`src/rtl/mycpu_pkg.sv`:
```
// Shared CPU types used by the load-response path.
// Contents: word_t, msize_t, memory_args_t (load/store descriptor), load_state_t
// (load-response FSM states), and is_misaligned() for the address-error check.
package mycpu_pkg;

    typedef logic [31:0] word_t;

    typedef enum logic [1:0] {
        MSIZE1 = 2'd0,
        MSIZE2 = 2'd1,
        MSIZE4 = 2'd2
    } msize_t;

    typedef struct packed {
        logic   valid;
        logic   write;
        msize_t msize;
        word_t  addr;
    } memory_args_t;

    typedef enum logic [2:0] {
        IDLE,
        REQ,
        WAIT,
        HOLD,
        DRAIN
    } load_state_t;

    // Halfwords need an even address, words a 4-byte aligned one.
    function automatic logic is_misaligned(input msize_t msize, input logic [1:0] offset);
        case (msize)
            MSIZE2:  return offset[0];
            MSIZE4:  return offset != 2'b00;
            default: return 1'b0;
        endcase
    endfunction

endpackage

```
`src/rtl/memory_load_resp_if.sv`:
```
// Data-bus request/response bundle between a load unit and memory.
// Signals: dreq_valid/dreq_addr/dreq_size (request, from master),
//          addr_ok (request accepted), data_ok + resp_data (read response).
// Modports: master = load unit side, slave = memory side.
interface memory_load_resp_if;
    import mycpu_pkg::*;

    logic   dreq_valid;
    word_t  dreq_addr;
    msize_t dreq_size;
    logic   addr_ok;
    logic   data_ok;
    word_t  resp_data;

    modport master (
        output dreq_valid, dreq_addr, dreq_size,
        input  addr_ok, data_ok, resp_data
    );

    modport slave (
        input  dreq_valid, dreq_addr, dreq_size,
        output addr_ok, data_ok, resp_data
    );

endinterface

```
`src/rtl/memory_load_extract.sv`:
```
// Selects the addressed byte/halfword out of a bus read word and extends it.
// Ports: resp_data (bus word), msize (access size), offset (addr[1:0]),
//        ld_unsigned (1 = zero-extend, 0 = sign-extend), data (32-bit result).
module memory_load_extract
    import mycpu_pkg::*;
(
    input  word_t      resp_data,
    input  msize_t     msize,
    input  logic [1:0] offset,
    input  logic       ld_unsigned,
    output word_t      data
);

    logic [7:0]  byte_sel;
    logic [15:0] half_sel;

    always_comb begin
        case (offset)
            2'd0:    byte_sel = resp_data[7:0];
            2'd1:    byte_sel = resp_data[15:8];
            2'd2:    byte_sel = resp_data[23:16];
            default: byte_sel = resp_data[31:24];
        endcase

        half_sel = offset[1] ? resp_data[31:16] : resp_data[15:0];

        case (msize)
            MSIZE1:  data = {{24{~ld_unsigned & byte_sel[7]}}, byte_sel};
            MSIZE2:  data = {{16{~ld_unsigned & half_sel[15]}}, half_sel};
            default: data = resp_data;
        endcase
    end

endmodule

```
`src/rtl/memory_load_resp.sv`:
```
// Load-response engine: issues one word-aligned bus read per accepted load,
// extracts/extends the addressed bytes, and holds the result until consumed.
// Misaligned accesses skip the bus and report exc_adel with rdata=0.
// Flush withdraws an unaccepted request, or drains an accepted one so its
// data never reaches the result port.
// Ports: clk, resetn (async, active-low); MemoryArgs/start/ld_unsigned (issue);
//        flush; bus (request/response, master side);
//        out_valid/out_ready/rdata/exc_adel (result); busy (not IDLE).
module memory_load_resp
    import mycpu_pkg::*;
(
    input  logic                       clk,
    input  logic                       resetn,
    input  memory_args_t               MemoryArgs,
    input  logic                       start,
    input  logic                       ld_unsigned,
    input  logic                       flush,
    memory_load_resp_if.master         bus,
    output logic                       out_valid,
    input  logic                       out_ready,
    output word_t                      rdata,
    output logic                       exc_adel,
    output logic                       busy
);

    load_state_t state, state_nx;

    word_t  addr_q;
    msize_t msize_q;
    logic   uns_q;
    logic   exc_q;
    word_t  rdata_q;
    word_t  ext_data;

    logic accept;
    logic misaligned;

    assign accept     = (state == IDLE) && start && MemoryArgs.valid && !MemoryArgs.write;
    assign misaligned = is_misaligned(MemoryArgs.msize, MemoryArgs.addr[1:0]);

    memory_load_extract u_extract (
        .resp_data   (bus.resp_data),
        .msize       (msize_q),
        .offset      (addr_q[1:0]),
        .ld_unsigned (uns_q),
        .data        (ext_data)
    );

    // State register
    always_ff @(posedge clk or negedge resetn) begin
        if (!resetn) state <= IDLE;
        else         state <= state_nx;
    end

    // Next-state logic
    always_comb begin
        state_nx = state;
        case (state)
            IDLE: begin
                if (accept) state_nx = misaligned ? HOLD : REQ;
            end
            REQ: begin
                // Without addr_ok the request can simply be withdrawn; once
                // accepted, a response is owed and must be drained.
                if (flush)             state_nx = bus.addr_ok ? DRAIN : IDLE;
                else if (bus.addr_ok)  state_nx = WAIT;
            end
            WAIT: begin
                if (flush)             state_nx = bus.data_ok ? IDLE : DRAIN;
                else if (bus.data_ok)  state_nx = HOLD;
            end
            HOLD: begin
                if (flush || out_ready) state_nx = IDLE;
            end
            DRAIN: begin
                if (bus.data_ok) state_nx = IDLE;
            end
            default: state_nx = IDLE;
        endcase
    end

    // Outputs decoded from state
    always_comb begin
        bus.dreq_valid = (state == REQ);
        out_valid      = (state == HOLD);
        busy           = (state != IDLE);
        exc_adel       = (state == HOLD) && exc_q;
    end

    assign bus.dreq_addr = {addr_q[31:2], 2'b00};
    assign bus.dreq_size = msize_q;
    assign rdata         = rdata_q;

    // Descriptor capture and result latch. rdata is cleared on issue so an
    // address-error result reads back as zero.
    always_ff @(posedge clk or negedge resetn) begin
        if (!resetn) begin
            addr_q  <= '0;
            msize_q <= MSIZE1;
            uns_q   <= 1'b0;
            exc_q   <= 1'b0;
            rdata_q <= '0;
        end else begin
            if (accept) begin
                addr_q  <= MemoryArgs.addr;
                msize_q <= MemoryArgs.msize;
                uns_q   <= ld_unsigned;
                exc_q   <= misaligned;
                rdata_q <= '0;
            end else if ((state == WAIT) && bus.data_ok && !flush) begin
                rdata_q <= ext_data;
            end
        end
    end

endmodule
```
`src/flat_wrapper.sv`:
```
// flat-port wrapper written by rule: the top's interface ports become plain ports
module memory_load_resp_flat import mycpu_pkg::*;
  (clk, resetn, MemoryArgs, start, ld_unsigned, flush, out_valid, out_ready, rdata, exc_adel, busy, bus_dreq_valid, bus_dreq_addr, bus_dreq_size, bus_addr_ok, bus_data_ok, bus_resp_data);
  memory_load_resp_if bus_i ();
  input  logic clk;
  input  logic resetn;
  input  memory_args_t MemoryArgs;
  input  logic start;
  input  logic ld_unsigned;
  input  logic flush;
  output logic out_valid;
  input  logic out_ready;
  output word_t rdata;
  output logic exc_adel;
  output logic busy;
  output wire logic [$bits(bus_i.dreq_valid)-1:0] bus_dreq_valid;
  output wire logic [$bits(bus_i.dreq_addr)-1:0] bus_dreq_addr;
  output wire logic [$bits(bus_i.dreq_size)-1:0] bus_dreq_size;
  input wire logic [$bits(bus_i.addr_ok)-1:0] bus_addr_ok;
  input wire logic [$bits(bus_i.data_ok)-1:0] bus_data_ok;
  input wire logic [$bits(bus_i.resp_data)-1:0] bus_resp_data;
  assign bus_dreq_valid = bus_i.dreq_valid;
  assign bus_dreq_addr = bus_i.dreq_addr;
  assign bus_dreq_size = bus_i.dreq_size;
  assign bus_i.addr_ok = bus_addr_ok;
  assign bus_i.data_ok = bus_data_ok;
  assign bus_i.resp_data = bus_resp_data;
  memory_load_resp u_core (.clk(clk), .resetn(resetn), .MemoryArgs(MemoryArgs), .start(start), .ld_unsigned(ld_unsigned), .flush(flush), .bus(bus_i), .out_valid(out_valid), .out_ready(out_ready), .rdata(rdata), .exc_adel(exc_adel), .busy(busy));
endmodule
```
`config.mk`:
```
export PLATFORM = asap7
export DESIGN_NAME = memory_load_resp_flat
export DESIGN_NICKNAME = d
export VERILOG_FILES = /design/src/rtl/mycpu_pkg.sv /design/src/rtl/memory_load_resp_if.sv /design/src/rtl/memory_load_extract.sv /design/src/rtl/memory_load_resp.sv /design/src/flat_wrapper.sv
export SDC_FILE = /design/constraint.sdc
export NUM_CORES = 1
export LEC_CHECK = 0
export ABC_CLOCK_PERIOD_IN_PS = 250
export BUFFER_PORTS_ARGS = -buffer_cell BUFx4_ASAP7_75t_R
export CAP_MARGIN = 20
export CORE_ASPECT_RATIO = 0.9
export CORE_UTILIZATION = 44
export CORNER = BC
export DETAILED_ROUTE_END_ITERATION = 8
export GPL_TIMING_DRIVEN = 0
export PLACE_DENSITY_LB_ADDON = 0.1
export SYNTH_ARGS = -nofsm -noshare
export SYNTH_HDL_FRONTEND = slang
export SYNTH_SLANG_ARGS = --single-unit
```
`constraint.sdc`:
```
# times in ps, capacitances in fF
create_clock -name clk -period 250 [get_ports clk]
set_clock_uncertainty 15 [all_clocks]
set_input_delay 37.5 -clock clk [delete_from_list [all_inputs] [get_ports clk]]
set_output_delay 37.5 -clock clk [all_outputs]
set_load 2 [all_outputs]
```
==> results of run 1 <==
==> placed cells by master (no fill, tap or decap), types with 2 or more instances in the layout <==
cell         instances
NAND2x1              7
AO221x1             25
OR3x1                2
TIEHIx1             71
AND2x2              14
OA21x2              13
AO21x1              55
BUFx4              152
AO22x1              15
BUFx12               2
NOR2x1               2
AND3x1              52
INVx5                3
BUFx2               94
DFFASRHQNx1         71
TIELOx1              2
INVx1               74
AO22x2              31
BUFx6f               6
==> through the flow <==
step | power [W] | hold WS, ps | utilization, % | instances
after floorplan | 0.00197 | 5.60 | - | 512
after global placement | 0.00248 | 25.9 | 60.6 | 735
after detailed placement | 0.00249 | 26.0 | 60.6 | 735
after CTS | 0.00283 | 0.367 | 63.9 | 784
after global routing | 0.00293 | 1.84 | 64.1 | 787
final | 0.00282 | 0.672 | 64.1 | 787
==> kinds of logic (layout without fill, tap and decap cells) <==
group	after synthesis	after routing	synth area share (%)
buffers and inverters	141	336	14.3
and+or+nand+nor	82	82	12.4
AOI/OAI and AO/OA	145	145	28.5
other	2	73	0.145
DFF	71	71	44.7
==> power groups by stage <==
stage,clock [W],sequential (W),combinational [W]
floorplan,0,0.000756,0.00121
global placement,0,0.000765,0.00172
detailed placement,0,0.000768,0.00173
CTS,0.000332,0.000756,0.00174
global route,0.000345,0.000766,0.00182
finish,0.000328,0.000755,0.00174
==> flip-flops by register name (all words and copies together), names as in the netlist <==
signal	flops
u_core.addr_q	32
u_core.rdata	32
u_core.state	3
u_core.bus.dreq_size	2
u_core.exc_q	1
u_core.uns_q	1
==> cell type report <==
| class | count | area, sq um | area share, % |
|---|---|---|---|
| well taps | 80 | 2.33 | 2.75 |
| flip-flops and latches | 71 | 26.9 | 31.7 |
| multi-input cells | 227 | 24.6 | 29.0 |
| clock inverters | 3 | 0.277 | 0.327 |
| plain buffers | 65 | 5.23 | 6.17 |
| inverters | 76 | 3.40 | 4.01 |
| repair buffers | 179 | 17.2 | 20.3 |
| tie cells | 73 | 3.19 | 3.76 |
| clock buffers | 13 | 1.63 | 1.93 |
==> how the worst max path moves through the flow <==
stage | endpoint | cells past startpoint | from
after floorplan | u_core.rdata[10] | 8 | u_core.state[1]
after global placement | u_core.rdata[12] | 6 | u_core.addr_q[0]
after detailed placement | u_core.rdata[12] | 6 | u_core.addr_q[0]
after CTS | bus_dreq_size[1] | 3 | u_core.bus.dreq_size[1]
after global routing | bus_dreq_size[1] | 3 | u_core.bus.dreq_size[1]
final | bus_dreq_size[1] | 3 | u_core.bus.dreq_size[1]
==> routing by layer <==
layer / track usage [%] / part of all wire, % / vias up
M4: 3.37 / 10 / 94
M7: 0 / 0 / -
M3: 19.6 / 47 / 393
M1: - / - / 1944
M5: 4.47 / 5.8 / 0
M6: 0 / 0 / 0
M2: 21.2 / 37 / 2687
==> metrics.txt, run 1 <==
max-cap viol count=0; hpwl dp=1130 microns; area grow syn2layout=40.8%; M2 Wirelength=540 microns; crit path buf inv count=3; number of H-tree levels=3; Ports=about 150; Yosys warnings=1; Seq/Total Area, Yosys=44.7%; Seq pwr share=26.8%; crit path max fanout=10; Largest delay share family, worst path=buffers and inverters; setup TNS=0 ps; unrepaired setup endpoints after global routing=false; Setup CP Type=register to output port; area leader, netlist=DFFASRHQNx1; clk root buf=BUFx4; slew at the pin closest to its max-slew limit=158 ps; Max Freq=around 4.4 GHz; CTS tree=done; Clk Latency, worst-skew pair=47 ps; RR Startpoint=u_core.addr_q[0]; main flop type after synthesis=DFFASRHQNx1; reg2reg end=u_core.rdata[15]; Inserted Diodes=0; Reg clk slew, reported paths=roughly 18 ps; gr ovfl total=0; Hold Crit Class=primary input to asynchronous set/reset pin; M4 wire len=between 150 and 200 microns; DR vias/cell=6.50; Final #Nets=778; count of unique library cells instantiated by Yosys=31; CP endpoint kind=output port; Placer Congestion=0.553; switching share of total power=36.5%; Async S/R FF share, synth=100%; Total Wirelength=1480 microns; reg2reg path depth=6; hold_buf cts=33; FP Rows=40; die span in x=14.3 microns; power share of the combinational group=61.6%; CP Cell Sequence=INVx1 -> BUFx2 -> BUFx4; Final Setup Violations=0; number of global-route vias before repair=5006; slowest stage cell, crit path=DFFASRHQNx1; synthesized cell area=60.2 sq um; TritonRoute pass-1 iters=4; Peak VDD IR=around 8600 uV; clk sinks=71; die footprint=between 150 and 200 sq um; Tcrit/Tclk final=91.6%; Tot GR Track Use=9.86%; Cell Int Power=0.00179 W; Worst Slack Setup Final=20.9 ps; PostCTS Resize Cnt=0; clk buf depth=2; # port buffers=approximately 140; WL/cell=1.88 microns; share of layout cells above drive strength 1=45.8%; post-CTS setup buffers=0; placed inst area=80.3 sq um; Clk pwr share=between 10% and 20%; CP arrival=177 ps; Worst EP required=198 ps; outcome=complete, no violations; Post-Syn Area per Cell=0.137 sq um; cell with the most instances after synthesis=INVx1; crit path time final=229 ps; Pins Over Slew Limit=0; Die Height=approximately 13 microns; Crit path largest cell delay=roughly 53 ps; top post-synthesis cells by count=INVx1 (74), DFFASRHQNx1 (71), BUFx2 (57); DR WL M3=695 microns; DR vias=5118; Leak=42.9 nW; Layout fillers=around 750; R2R Setup Slk=23 ps; first-pass GRT wire length=2350 microns; synth top area cells=DFFASRHQNx1 (45%), AO21x1 (8.0%), AND3x1 (7.6%); largest net degree at the start of global routing=72; Synth top area share=around 45%; Slew HR=50.8%; Fin. Hold Viols=0; dpl ws=29.0 ps; #FFs+latches synth=71; Post-Synthesis Cells=441; Num CTS Buffers=9; Worst Setup Start Kind=register; P_sw=0.00103 W; antenna-violating nets left=0; final instance area=84.8 sq um; DR iter-0 viols=roughly 130; pwr dens=33300 nW/um^2; Residual DRC=0; Initial Util=45.5%; total core area=132 sq um
(Power assumes the default switching activity.)
==> run 2: changes to the inputs <==
- ABC_AREA: default -> 1
==> run 2 against run 1 <==
Compared with the run above:
- wire length decreased by 3.6%
- utilization decreased by 1.5 points
- cell count increased by 9.0%
- non-clock buffer count unchanged
- flip-flop and latch count unchanged
- via count decreased by 4.0%
- register-to-register slack got worse by 14 ps
==> metrics.txt, run 2 <==
outcome=complete, no violations; Yosys warnings=1 (unchanged); clk root buf=BUFx4; Pins Over Slew Limit=0 (unchanged); clk buf depth=2 (unchanged); Tcrit/Tclk final=96.7% (+5.1 points); WL/cell=1.66 microns (-12%); Hold Slack=0.979 ps (+0.307 ps); gr ovfl total=0 (unchanged); Worst Setup Start Kind=register; slew at the pin closest to its max-slew limit=171 ps (+13.0 ps); main flop type after synthesis=DFFASRHQNx1; die footprint=202 sq um (+7.5%); setup TNS=0 ps (unchanged); dpl cells=799 (+8.7%); Ports=146 (unchanged); share of layout cells above drive strength 1=42.8% (-3.1 points); TritonRoute pass-1 iters=2 (-2); area leader, netlist=DFFASRHQNx1; synth top area cells=DFFASRHQNx1 (41%), OAI21x1 (10%), NAND2x1 (9.7%); DR iter-0 viols=59 (-54%); Tot GR Track Use=8.98% (-0.88 points); Placer Congestion=0.558 (+0.92%); placed inst area=85.7 sq um (+6.8%); area grow syn2layout=38.6%; Inserted Diodes=0 (unchanged); #FFs+latches synth=71 (unchanged); largest net degree at the start of global routing=72 (unchanged); cell with the most instances after synthesis=INVx1; Synth top area share=41.1% (-3.6 points); DR vias=4914 (-4.0%); CP endpoint kind=register; Async S/R FF share, synth=100% (unchanged); Die Height=13.6 microns (+3.6%); clk sinks=71 (unchanged); pwr dens=29100 nW/um^2 (-13%); Num CTS Buffers=9 (unchanged); Setup CP Type=register to register; antenna-violating nets left=0 (unchanged); DR vias/cell=5.73 (-12%); unrepaired setup endpoints after global routing=false; Worst EP required=268 ps (+71 ps); reg2reg path depth=9 (+3); Fin. Hold Viols=0 (unchanged); R2R Setup Slk=8 ps (-14 ps); Clk Latency, worst-skew pair=48 ps (about the same); RR Startpoint=u_core.state[1]; CTS tree=done; crit path time final=242 ps (+12.7 ps); Seq/Total Area, Yosys=41.1% (-3.6 points); final std cells w/o fill=858 (+9.0%); Crit path largest cell delay=51 ps (-2 ps); Layout fillers=817 (+9.2%); final instance area=90.8 sq um (+7.1%); Peak VDD IR=8790 uV (+2.2%); Final Setup Violations=0 (unchanged); Multi-input gate area=29.4 sq um (+20%); commonest cells after routing, fill and taps aside=BUFx4 (152), INVx1 (90), BUFx2 (82), NAND2x1 (73); Hold Crit Class=primary input to asynchronous set/reset pin; Post-Syn Area per Cell=0.131 sq um (-4.2%); utilization after layout=62.6% (-1.5 points); Residual DRC=0 (unchanged); number of H-tree levels=3 (unchanged); Final #Nets=845 (+8.6%); Max Freq=4.14 GHz (-5.3%); Post-Synthesis Cells=501 (+14%); synthesized cell area=65.6 sq um (+8.8%); total core area=145 sq um (+9.6%); Initial Util=45.2% (-0.34 points); count of unique library cells instantiated by Yosys=29 (-6.5%); die span in x=14.9 microns (+3.7%); hpwl dp=1120 microns (-0.36%); CP Cell Sequence=BUFx3 -> AND3x4 -> INVx3 -> OR2x2 -> BUFx6f -> NAND2x2 -> INVx4 -> BUFx12f -> NAND3x1; FP Rows=42 (+5.0%); top post-synthesis cells by count=INVx1 (92), NAND2x1 (73), DFFASRHQNx1 (71); number of global-route vias before repair=4827 (-3.6%); # port buffers=143 (unchanged); CP arrival=260 ps (+83 ps); slowest stage cell, crit path=DFFASRHQNx1; Reg clk slew, reported paths=16 ps (-2 ps); Total Wirelength=1420 microns (-3.6%); first-pass GRT wire length=2320 microns (-1.2%); commonest non-fill, non-tap cell in the layout=BUFx4; crit path max fanout=10 (unchanged); max-cap viol count=0 (unchanged); FF/Latch Area=26.9 sq um (unchanged); reg2reg end=u_core.state[0]; Slew HR=46.7% (-4.1 points); Leak=50.3 nW (+17%)
-- run 2: how the worst max path moves through the flow --
stage | startpoint | end | slack (ps)
6_report | u_core.state[1] | u_core.state[0] | 8
5_1_grt | u_core.state[1] | u_core.state[0] | 1
2_1_floorplan | u_core.state[1] | u_core.state[0] | 26
3_5_place_dp | u_core.state[1] | u_core.state[0] | 0.5
3_3_place_gp | u_core.state[1] | u_core.state[0] | 2
4_1_cts | u_core.bus.dreq_size[1] | bus_dreq_size[1] | 4
-- run 2: cell type report --
cell class                 count  area share [%]
multi-input combinational    272            32.4
sequential                    71            29.6
timing repair buffer         186            19.7
buffer                        58            5.23
inverter                      98            4.90
tie                           73            3.52
tap                           84            2.70
clock buffer                  14            1.81
clock inverter                 2           0.161
-- run 2: kinds of logic (layout without fill, tap and decap cells) --
kind of cell,after synthesis,count (layout),share of synthesized area [%]
and+or+nand+nor,148,148,23.4
AOI/OAI and AO/OA,123,123,21.2
xor gates and xnor gates,1,1,0.245
other,2,73,0.133
buffers and inverters,156,358,13.9
DFF,71,71,41.1
-- run 2: what timing repair did --
action                                  CTS  global route
cloned                                    0             0
endpoints found under the hold margin    49             0
resized for setup                         2             3
endpoints found under the setup margin    6            13
setup buffers                             2             7
pin swaps                                 0             0
hold buffers                             34             0
-- run 2: layer usage --
| metal | GRT usage (%) | wire [microns] | vias up |
|---|---|---|---|
| M7 | 0 | 0 | - |
| M6 | 0 | 0 | 0 |
| M5 | 3.98 | 77 | 0 |
| M4 | 3.82 | 139 | 83 |
| M3 | 17.7 | 686 | 273 |
| M2 | 18.6 | 520 | 2578 |
| M1 | - | - | 1980 |
-- run 2: stage by stage --
stage	power (W)	setup slack, ps
after floorplan	0.00186	26.3
after global placement	0.00229	2.13
after detailed placement	0.00230	0.489
after CTS	0.00264	3.52
after global routing	0.00274	1.06
final	0.00264	8.17
-- run 2: power by group --
part / total (W) / leakage, nW / switching, W / internal [W]
combinational: 0.00154 / 40.8 / 0.000729 / 0.000808
clock: 0.000316 / 1.40 / 0.000154 / 0.000162
sequential: 0.000786 / 8.13 / 0.000131 / 0.000655
total: 0.00264 / 50.3 / 0.00101 / 0.00163
-- run 2: worst max-delay path, delay by kind of cell (launching register included) --
| kind | cells | cell delay (ps) |
|---|---|---|
| AND/OR/NAND/NOR | 4 | 72 |
| buffers and inverters | 5 | 78 |
| flip-flops | 1 | 51 |
==> run 3: changes to the inputs <==
- ABC_CLOCK_PERIOD_IN_PS: 250 -> 280
- SLEW_MARGIN: default -> 15
- clock period: 250 -> 280 ps (I/O delays scaled with it)
==> run 3 against run 2 <==
Compared with the run above:
- flip-flop and latch count stayed put
- cell count shrank 1.0%
- non-clock buffer count shrank 9
- critical path type is now register to output port
- via count decreased by 1.2%
- largest cell class unchanged
- final area down 0.95%
- hold slack improved by 1.8 ps
- die area unchanged
- sequential share of layout area grew 0.28 points
- combinational power fell by 12%
- global-route usage barely moved
- sequential power down 11%
==> metrics.txt, run 3 (synthesized netlist as in run 2, its figures left out) <==
R2R Setup Slk=24 ps (+16 ps); Tot GR Track Use=8.96% (-0.021 points); hpwl dp=1120 microns (unchanged); WL/cell=1.67 microns (+0.56%); area grow syn2layout=37.3%; dpl cells=799 (unchanged); Ports=146 (unchanged); Num CTS Buffers=9 (unchanged); largest net degree at the start of global routing=72 (unchanged); M2 usage=18.6% (about the same); Fin. Hold Viols=0 (unchanged); clk sinks=71 (unchanged); CTS tree=done; antenna-violating nets left=0 (unchanged); unrepaired setup endpoints after global routing=false; crit path time final=around 260 ps; Setup CP Type=register to output port; FP Rows=42 (unchanged); max-cap viol count=0 (unchanged); slew at the pin closest to its max-slew limit=186 ps (+15.0 ps); share of layout cells above drive strength 1=41.8% (-0.93 points); die span in x=14.9 microns (unchanged); first-pass GRT wire length=2310 microns (-0.26%); GRT M3 Usage=17.7% (-0.092 points); Inserted Diodes=0 (unchanged); DR vias=4855 (-1.2%); Pins Over Slew Limit=0 (unchanged); clk root buf=BUFx4; # port buffers=143 (unchanged); final instance area=90.0 sq um (-0.95%); Tcrit/Tclk final=a little over nine tenths; Initial Util=45.2% (unchanged); Residual DRC=0 (unchanged); Final #Nets=836 (-1.1%); die footprint=202 sq um (unchanged); crit path max fanout=10 (unchanged); commonest cells after routing, fill and taps aside=BUFx4 (152), INVx1 (92), BUFx2 (85), NAND2x1 (73); Worst Setup Start Kind=register; Worst Slack Setup Final=17.7 ps (+9.57 ps); Clk Latency, worst-skew pair=48 ps (about the same); pwr dens=25900 nW/um^2 (-11%); outcome=complete, no violations; M4 GRT Util=3.82% (unchanged); TritonRoute pass-1 iters=2 (unchanged); number of H-tree levels=3 (unchanged); commonest non-fill, non-tap cell in the layout=BUFx4; setup TNS=0 ps (unchanged); CP endpoint kind=output port; final std cells w/o fill=849 (-1.0%); DR iter-0 viols=50 (-15%); Leak=49.4 nW (-1.8%); total core area=145 sq um (unchanged); Final Setup Violations=0 (unchanged); DR vias/cell=5.72 (-0.15%); Worst EP required=223 ps (-45 ps); reg2reg path depth=7 (-2); placed inst area=85.7 sq um (unchanged); Placer Congestion=0.558 (unchanged); post-CTS setup buffers=0 (-2); gr ovfl total=0 (unchanged); number of global-route vias before repair=4812 (-0.31%); Peak VDD IR=7870 uV (-10%); CP arrival=205 ps (-55 ps); Total Wirelength=1420 microns (-0.49%); clk buf depth=2 (unchanged); Reg clk slew, reported paths=18 ps (about the same); Hold Crit Class=primary input to asynchronous set/reset pin; grt peak-use layer=M2; dpl ws=30.5 ps (+30.0 ps); Die Height=13.6 microns (unchanged); Slew HR=42.0% (-4.7 points); Max Freq=between 3 and 4 GHz
[run 3: changes by cell type in the layout (fill, tap and decap cells not counted), sizes merged]
| cell | before | now |
|---|---|---|
| BUF | 258 | 249 |
[run 3: area by class of cell]
type | instances | area, sq um
multi-input combinational | 272 | 29.4
inverter | 98 | 4.42
timing repair buffer | 177 | 17.1
tap | 84 | 2.45
clock buffer | 14 | 1.65
sequential | 71 | 26.9
buffer | 58 | 4.71
tie | 73 | 3.19
fill | 813 | 55.2
clock inverter | 2 | 0.146
[run 3: timing repair]
| action | in CTS | in global routing |
|---|---|---|
| endpoints found under the hold margin | 33 | 8 |
| hold buffers | 33 | 1 |
| gates resized for setup | 0 | 0 |
| endpoints found under the setup margin | 0 | 0 |
[run 3: where the power goes]
group	switching (W)	total, W	internal [W]
Sequential	0.000119	0.000703	0.000585
Combinational	0.000644	0.00135	0.000703
Clock	0.000137	0.000282	0.000145
[run 3: critical path, stage by stage (launching register included)]
cell         delay, ps
DFFASRHQNx1         40
BUFx2               27
INVx1               15
BUFx2               25
BUFx2               26
BUFx4               23
[run 3: final timing paths]
path | end | start
worst max-delay path | bus_dreq_size[1] | u_core.bus.dreq_size[1]
worst min-delay path | u_core.rdata[25] | resetn
worst max register to register | u_core.state[0] | u_core.state[1]
worst min register to register | u_core.rdata[10] | u_core.rdata[10]
max in group asynchronous | u_core.addr_q[19] | resetn
min in group clk | u_core.addr_q[13] | MemoryArgs[13]
[run 3: per-layer routing]
| layer | wire length, microns | vias up | part of all wire [%] |
|---|---|---|---|
| M1 | - | 1962 | - |
| M2 | 522 | 2542 | 37 |
| M3 | 681 | 268 | 48 |
| M4 | 134 | 83 | 9.5 |
| M5 | 79 | 0 | 5.6 |
| M6 | 0 | 0 | 0 |
| M7 | 0 | - | 0 |
[run 3: per-stage QoR]
step	hold WS, ps	util, %	power [W]
floorplan	10.1	-	0.00166
global placement	23.1	59.1	0.00205
detailed placement	23.0	59.1	0.00206
CTS	1.05	61.9	0.00235
global route	5.44	62.0	0.00242
finish	2.76	62.0	0.00233
